--- config.mk ---
export PLATFORM = asap7
export DESIGN_NAME = hook_trajectory_ctrl
export DESIGN_NICKNAME = d
export VERILOG_FILES = /design/src/rtl/hook_trajectory_ctrl.sv
export SDC_FILE = /design/constraint.sdc
export NUM_CORES = 1
export LEC_CHECK = 0
export BUFFER_PORTS_ARGS = -buffer_cell BUFx4_ASAP7_75t_R
export CORE_MARGIN = 1.2
export CORE_UTILIZATION = 35
export CORNER = BC
export DETAILED_ROUTE_END_ITERATION = 12
export PLACE_DENSITY_LB_ADDON = 0.12
export SYNTH_ARGS = -nofsm -noshare
export SYNTH_HDL_FRONTEND = slang
export SYNTH_SLANG_ARGS = --single-unit
--- constraint.sdc ---
# times in ps, capacitances in fF
create_clock -name clk -period 340 [get_ports clk]
set_input_delay 102 -clock clk [delete_from_list [all_inputs] [get_ports clk]]
set_output_delay 102 -clock clk [all_outputs]
set_load 5 [all_outputs]
--- src/rtl/hook_trajectory_ctrl.sv ---
// Swinging hook controller: swing sweep, straight-line extend, weighted retract.
// Optional HOOK_AUTO_RETRACT_EN: extend auto-retracts after MAX_STEPS frames without a hit.
module hook_trajectory_ctrl #(
  parameter int ANGLE_STATES = 51,
  parameter int PIVOT_X      = 288,
  parameter int PIVOT_Y      = 64,
  parameter int SWING_DIV    = 4,
  parameter int MAX_WEIGHT   = 3,
  parameter int MAX_STEPS    = 60
) (
  input  logic               clk,
  input  logic               reset,
  input  logic               startOfFrame,
  input  logic               launch,
  input  logic               collision,
  input  logic [1:0]         loadWeight,
  input  logic signed [10:0] tableOffX,
  input  logic signed [10:0] tableOffY,
  input  logic signed [10:0] tableSpdX,
  input  logic signed [10:0] tableSpdY,
  output logic [5:0]         angleIdx,
  output logic signed [10:0] topLeftX,
  output logic signed [10:0] topLeftY,
  output logic               isSwinging,
  output logic               retractDone,
  output logic [1:0]         grabbedWeight
);

  localparam logic [5:0]        AngLast   = 6'(ANGLE_STATES - 1);
  localparam logic [5:0]        DivLast   = 6'(SWING_DIV - 1);
  localparam logic [1:0]        WeightMax = (MAX_WEIGHT >= 3) ? 2'd3 : 2'(MAX_WEIGHT);
  localparam logic signed [10:0] PivX     = 11'(PIVOT_X);
  localparam logic signed [10:0] PivY     = 11'(PIVOT_Y);
  localparam logic [6:0]        StepSat   = 7'd127;
`ifdef HOOK_AUTO_RETRACT_EN
  localparam logic [6:0]        StepLim   = 7'(MAX_STEPS);
`endif

  // Elaboration-time parameter sanity.
  if (SWING_DIV < 1 || SWING_DIV > 63) begin : g_bad_div
    $error("SWING_DIV must be in 1..63");
  end
  if (ANGLE_STATES < 2 || ANGLE_STATES > 64) begin : g_bad_ang
    $error("ANGLE_STATES must be in 2..64");
  end
  if (MAX_STEPS < 1 || MAX_STEPS > 127) begin : g_bad_steps
    $error("MAX_STEPS must be in 1..127");
  end

  typedef enum logic [1:0] {ST_SWING, ST_EXTEND, ST_RETRACT} state_e;

  state_e             state_q, state_d;
  logic [5:0]         angle_q, angle_d;
  logic               dir_q, dir_d;          // 1 = moving right
  logic [5:0]         frame_q, frame_d;
  logic [6:0]         step_q, step_d;
  logic [2:0]         rcnt_q, rcnt_d;
  logic signed [10:0] spd_x_q, spd_x_d, spd_y_q, spd_y_d;
  logic signed [10:0] pos_x_q, pos_x_d, pos_y_q, pos_y_d;
  logic [1:0]         weight_q, weight_d;
  logic [1:0]         grab_q, grab_d;
  logic               hit_q, hit_d;
  logic               coll_prev_q, coll_prev_d;
  logic               done_q, done_d;
  logic               swing_q, swing_d;

  always_ff @(posedge clk) begin
    if (reset) begin
      state_q     <= ST_SWING;
      angle_q     <= '0;
      dir_q       <= 1'b1;
      frame_q     <= '0;
      step_q      <= '0;
      rcnt_q      <= '0;
      spd_x_q     <= '0;
      spd_y_q     <= '0;
      pos_x_q     <= PivX;
      pos_y_q     <= PivY;
      weight_q    <= '0;
      grab_q      <= '0;
      hit_q       <= 1'b0;
      coll_prev_q <= 1'b0;
      done_q      <= 1'b0;
      swing_q     <= 1'b1;
    end else begin
      state_q     <= state_d;
      angle_q     <= angle_d;
      dir_q       <= dir_d;
      frame_q     <= frame_d;
      step_q      <= step_d;
      rcnt_q      <= rcnt_d;
      spd_x_q     <= spd_x_d;
      spd_y_q     <= spd_y_d;
      pos_x_q     <= pos_x_d;
      pos_y_q     <= pos_y_d;
      weight_q    <= weight_d;
      grab_q      <= grab_d;
      hit_q       <= hit_d;
      coll_prev_q <= coll_prev_d;
      done_q      <= done_d;
      swing_q     <= swing_d;
    end
  end

  logic signed [10:0] swing_x, swing_y;
  logic [6:0]         step_inc;
  logic [2:0]         rcnt_last;
  logic               coll_edge;

  always_comb begin
    state_d     = state_q;
    angle_d     = angle_q;
    dir_d       = dir_q;
    frame_d     = frame_q;
    step_d      = step_q;
    rcnt_d      = rcnt_q;
    spd_x_d     = spd_x_q;
    spd_y_d     = spd_y_q;
    pos_x_d     = pos_x_q;
    pos_y_d     = pos_y_q;
    weight_d    = weight_q;
    grab_d      = grab_q;
    hit_d       = hit_q;
    coll_prev_d = collision;
    done_d      = 1'b0;

    swing_x   = PivX + tableOffX;
    swing_y   = PivY + tableOffY;
    step_inc  = (step_q == StepSat) ? step_q : step_q + 7'd1;
    coll_edge = collision & ~coll_prev_q;
    case (weight_q)
      2'd0:    rcnt_last = 3'd0;
      2'd1:    rcnt_last = 3'd1;
      2'd2:    rcnt_last = 3'd3;
      default: rcnt_last = 3'd7;
    endcase

    // First collision edge of a shot latches the load weight.
    if (state_q == ST_EXTEND && !hit_q && coll_edge) begin
      hit_d    = 1'b1;
      weight_d = (loadWeight > WeightMax) ? WeightMax : loadWeight;
    end

    if (startOfFrame) begin
      case (state_q)
        ST_SWING: begin
          pos_x_d = swing_x;
          pos_y_d = swing_y;
          if (launch) begin
            spd_x_d  = tableSpdX;
            spd_y_d  = tableSpdY;
            step_d   = '0;
            hit_d    = 1'b0;
            weight_d = '0;
            state_d  = ST_EXTEND;
          end else if (frame_q == DivLast) begin
            frame_d = '0;
            if (dir_q) begin
              if (angle_q == AngLast) begin
                angle_d = AngLast - 6'd1;
                dir_d   = 1'b0;
              end else begin
                angle_d = angle_q + 6'd1;
              end
            end else begin
              if (angle_q == 6'd0) begin
                angle_d = 6'd1;
                dir_d   = 1'b1;
              end else begin
                angle_d = angle_q - 6'd1;
              end
            end
          end else begin
            frame_d = frame_q + 6'd1;
          end
        end
        ST_EXTEND: begin
          if (hit_d) begin
            state_d = ST_RETRACT;
            rcnt_d  = '0;
          end else begin
            pos_x_d = pos_x_q + spd_x_q;
            pos_y_d = pos_y_q + spd_y_q;
            step_d  = step_inc;
`ifdef HOOK_AUTO_RETRACT_EN
            if (step_inc == StepLim) begin
              state_d  = ST_RETRACT;
              rcnt_d   = '0;
              weight_d = '0;
              hit_d    = 1'b1;
            end
`endif
          end
        end
        ST_RETRACT: begin
          // Final frame snaps back to the exact swing point for the frozen index.
          if (step_q == 7'd0 || (step_q == 7'd1 && rcnt_q == rcnt_last)) begin
            pos_x_d = swing_x;
            pos_y_d = swing_y;
            step_d  = '0;
            done_d  = 1'b1;
            grab_d  = weight_q;
            frame_d = '0;
            state_d = ST_SWING;
          end else if (rcnt_q == rcnt_last) begin
            pos_x_d = pos_x_q - spd_x_q;
            pos_y_d = pos_y_q - spd_y_q;
            step_d  = step_q - 7'd1;
            rcnt_d  = '0;
          end else begin
            rcnt_d = rcnt_q + 3'd1;
          end
        end
        default: state_d = ST_SWING;
      endcase
    end

    swing_d = (state_d == ST_SWING);
  end

  assign angleIdx      = angle_q;
  assign topLeftX      = pos_x_q;
  assign topLeftY      = pos_y_q;
  assign isSwinging    = swing_q;
  assign retractDone   = done_q;
  assign grabbedWeight = grab_q;

endmodule
# Yosys cells after proc, flatten, opt, wreduce, memory -nomap -nowiden
# Cells that the tools add are included.
# classes
n_addsub	12
mul	0
div	0
magnitude_cmp	0
eq_ne	17
shifts	0
n_mux	43
bitwise	5
reduce_logical	21
# op_table
cell	n
11-bit two-way mux	6
11-bit one-hot mux with 3 select lines	2
6-bit two-way mux	6
7-bit two-way mux	5
11-bit adder	2
11-bit subtractor	2
7-bit one-hot mux with 3 select lines	1
2-bit two-way mux	8
4-bit AND reduction	4
6-bit by 1-bit adder with 6-bit output, second input constant	2
2-bit inequality test, second input constant	6
6-bit one-hot mux with 2 select lines	1
10-bit by 11-bit adder with 11-bit output, first input constant	1
8-bit by 11-bit adder with 11-bit output, first input constant	1
3-bit two-way mux	3
3-bit one-hot mux with 3 select lines	1
1-bit two-way mux	8
7-bit by 1-bit adder with 7-bit output, second input constant	1
7-bit by 1-bit == test with 1-bit output, second input constant	1
7-bit == test, second input constant	1
7-bit zero test	1
7-bit by 1-bit subtractor with 7-bit output, second input constant	1
6-bit by 2-bit == test with 1-bit output, second input constant	1
6-bit == test, second input constant	1
21 further kinds	32
# totals
regBits	77
latch_bits	0
ramBits	0
rom_bits	0
input_bits	51
output_inout_bits	32
wordCells	114
mem_count	0

# Longest topological paths before layout
# depth
depth_word	9
depth_mapped	11
depth_no_buf	10

# Least setup slack after synthesis
# OpenSTA, ideal clock, no wires.
# synth_path
path_type	reg-to-reg
startpoint	register pos_x_q[1] (netlist: topLeftX[1])
endpoint	register pos_x_q[8] (netlist: topLeftX[8])
setup_time_ps	9.1
arrival_ps	274.7
t_required_ps	330.9
path_slack_ps	56.1
path_stages_with_launch	11
cell_sequence	DFFHQNx1 INVx1 FAx1 OA22x2 AO221x1 AO211x2 AO21x1 XNOR2x2 AO21x1 OA21x2 OR3x1
# synth_via
elab_chain_len	4
elab_cells_between_ends	6
cone_classes	2 x add/sub; 4 x mux
# synth_rtl
element	line	rtl
start, declared	59	logic signed [10:0] pos_x_q, pos_x_d, pos_y_q, pos_y_d;
start signal, assigned	77	pos_x_q <= PivX;
start signal, assigned	94	pos_x_q <= pos_x_d;
11-bit subtractor	206	pos_x_d = pos_x_q - spd_x_q;
11-bit two-way mux	205	end else if (rcnt_q == rcnt_last) begin
11-bit two-way mux	197	if (step_q == 7'd0 || (step_q == 7'd1 && rcnt_q == rcnt_last)) begin
11-bit one-hot mux with 3 select lines (*)	145	case (state_q)
# Every way passes the cells marked *; elsewhere a longest branch is shown, timed or not. The select of a mux whose other input is x is not followed.
# A chain may end at the register's enable or synchronous reset.

# Worst setup path after layout
# layout_path
startpoint	register weight_q[1]
endpoint	register rcnt_q[2]
# layout_via
elab_chain_len	7
elab_cells_between_ends	12
cone_classes	4 x eq/ne; 4 x mux; 4 x reduce/logical
# layout_rtl
element	line	rtl
start, declared	60	logic [1:0] weight_q, weight_d;
start signal, assigned	96	weight_q <= weight_d;
2-bit == test (tied with other cells)	131	case (weight_q)
3-bit one-hot mux with 3 select lines (*)	131	
3-bit == test (*)	197, 205	
1-bit logical AND	197	
1-bit logical OR	197	
2-bit inequality test (no line)	-	
4-bit AND reduction (no line)	-	
end signal, assigned	91	rcnt_q <= rcnt_d;
end, declared	57	logic [2:0] rcnt_q, rcnt_d;
# Marks and branches as above.

==> flow_summary.yaml <==
pwr:
  p_comb_frac: 0.359
  clkPwrFrac: 0.302
  powerDensity_nw_per_um2: 11100
  power.leakage_uw: 0.0744
  sw_frac_of_total: 0.314
  p_sw_uw: 381
  p_int_uw: 834
  sequentialPowerShare: 0.339
  ir_worst_vdd_v: 0.00565
sta:
  skew_ps: 3.95
  post-route-min-period_ps: 284
  rsz0062_at_grt: "no"
  max_freq_mhz: 3530
  timing.setup.tns_ps: 0
  worst_pin_slew_ps: 120
  final_max_slew_viol_count: 0
  setup_viol: 0
  finalCritPeriodShare: 0.834
  relSlewSlack: 0.627
  hold_viol_final: 0
route:
  wl_mm: 2.38
  viasPerCell: 7.73
  ant_nets: 0
  routedWlPerCell_um: 2.39
  drc_errors: 0
  dr.pass1.iters: 4
  drtIter0Drc: 198
  num_vias: 7706
synthesis:
  synth_area_per_cell_um2: 0.119
  yosys_warnings: 1
  postSynthCellCount: 823
  synth_area_leaders: "DFFHQNx1 (23%), OA211x2 (6.8%), AO21x1 (6.5%), OA21x2 (5.2%), AO221x1 (4.6%)"
  ys_types: 45
  syn_area_um2: 98.1
  yosysTopAreaCellShare: 0.229
  synth_seq_cells: 77
  synth.yosys.seq_area_share: 0.229
  synth_fp_nets: 878
  async_reset_ff_frac: 0
  synth_common_cells: "INVx1 (84), DFFHQNx1 (77), AO21x1 (73)"
  yosysTopAreaCell: "DFFHQNx1"
  ys.flop_type: "DFFHQNx1"
  yosys.cell_count.top_type: "INVx1"
hold_path:
  hold_start: "hit_q"
  min_path_cells: 1
  hold_end: "hit_q"
  hp-class: "reg2reg"
clocking:
  clock-sinks: 77
  cts_setup_buffers: 0
  cts.path.max_buffers: 2
  postCtsHoldBufs: 0
  numCtsBuffers: 9
  post_cts_resized: 0
  cts_root_buffer: "BUFx4"
  cts_tree: "built"
  clkTransAtPathRegs_ps: 20
  htreeDepth: 3
  clk_latency_ps: 51
floorplan:
  ios: 83
  die-area_um2: 366
  start_util: 0.357
  fp-row-count: 61
  die_w_um: 19.1
  core_area_um2: 275
  die_y_um: 19.1
flow_run:
  maxCapViolCount: 0
layout:
  fillCellCount: 1426
  final_area_um2: 110
  syn_to_final_growth_pct: 11.8
  fin_nets: 925
  diodes: 0
  regArea_um2: 22.5
  multi_input_area_um2: 67.0
  drive_above_1_share: 0.446
global_routing:
  grt_pass1_vias: 6983
  grt_max_degree: 28
  grt_usage: 0.0771
  grt_pass1_wl_mm: 3.65
  grt-ovfl-total: 0
critical_path:
  endpoint_kind: "flop"
  r2r_cells: 9
  cp_slowest_cell: "DFFHQNx1"
  r2r_start: "weight_q[1]"
  crit_top_cell: "AOI21x1"
  path_cells: "INVx1, AND3x1, OA211x2, OR3x1, AOI21x1, BUFx3, OAI21x1, OR5x1, AOI21x1"
  worstPathRequired_ps: 377
  r2r_setup_slack_ps: 56
  worstSetupPathType: "reg2reg"
  cp_max_fo: 13
  slowest_delay_ps: 52
  worstSetupStartpointType: "flop"
  cp.arrival_ps: 320
  reg2reg_to: "rcnt_q[2]"
placement:
  portBuffers: 82
  dpl_cell_area_um2: 107
  gp_congestion: 0.536
  post-dp-hpwl_mm: 1.73
outcome:
  status: "finished clean"
-- kinds of logic (layout without fill, tap and decap cells) --
logic type,Yosys count,after routing,synth area share
adder cells (fa/ha/maj),17,17,0.0257
flip-flops,77,77,0.229
AO/OA/AOI/OAI,295,295,0.356
buffers and inverters,148,200,0.0878
XOR/XNOR,47,47,0.0768
AND/OR/NAND/NOR,239,239,0.225
-- worst max-delay path: cells and delay by family (launching register included) --
family	cells	cell delay, ps
compound gates	4	89
simple gates	3	85
flops	1	52
buf+inv	2	41
-- worst max-delay path by stage --
stage                      from      endpoint  slack (ps)  cells past startpoint
floorplan           topLeftX[1]   topLeftX[8]          56                     10
global placement      collision   topLeftX[9]          43                      8
detailed placement    collision   topLeftX[9]          42                      8
CTS                 weight_q[1]     rcnt_q[2]          56                      9
global route         spd_y_q[0]  topLeftY[10]          43                     10
finish              weight_q[1]     rcnt_q[2]          56                      9
-- power groups by stage --
stage                     Clock, uW  Combinational (uW)  Sequential, uW
after global placement            0                 438             425
final                           367                 437             412
after floorplan                   0                 396             397
after global routing            380                 456             415
after detailed placement          0                 437             425
after CTS                       372                 438             412
-- per-layer routing --
layer,track usage,wire [um]
M7,0,0
M2,0.189,1050
M4,0.0194,151
M6,0,0
M5,0.0153,52
M3,0.151,1130
-- sequential cells by signal, summed over array words and instances (netlist names) --
name,cells
state_q,2
rcnt_q,3
retractDone,1
dir_q,1
coll_prev_q,1
spd_x_q,11
frame_q,6
angleIdx,6
hit_q,1
spd_y_q,11
grabbedWeight,2
topLeftY,11
step_q,7
isSwinging,1
weight_q,2
topLeftX,11
-- layout by cell type, fill, tap and decap left out, types with 9 or more instances in the layout --
cell type  Yosys  final
OAI21x1       17     17
AOI21x1       22     22
BUFx3          9     12
AND2x2        42     42
OR3x1         32     32
BUFx4          0     91
XOR2x2        20     20
OR4x1         10     10
NOR2x1        18     18
OA21x2        50     50
DFFHQNx1      77     77
OA211x2       57     57
AND4x1        12     12
OA22x2         9      9
AO21x1        73     73
XNOR2x2       27     27
OR2x2         34     34
INVx1         84     84
AND3x1        31     31
NAND2x1       44     44
AO221x1       31     31
MAJx2         13     13
-- metrics by stage --
stage	hold slack (ps)	std cells	setup slack, ps	utilization	total power [uW]
final	50.3	997	56.5	0.399	1220
after global routing	51.5	997	43.5	0.399	1250
after CTS	50.4	997	55.9	0.399	1220
after detailed placement	49.6	981	41.8	0.388	862
after global placement	49.9	981	42.7	0.388	863
after floorplan	47.2	823	56.1	-	794
-- layout make-up --
| class | count | area share |
|---|---|---|
| Clock buffer | 15 | 0.0257 |
| Clock inverter | 1 | 0.000665 |
| Inverter | 87 | 0.0351 |
| Multi-Input combinational cell | 598 | 0.611 |
| Sequential cell | 77 | 0.205 |
| Tap cell | 122 | 0.0324 |
| Timing Repair Buffer | 97 | 0.0899 |
Note: power is estimated with default switching activity, not from simulation.
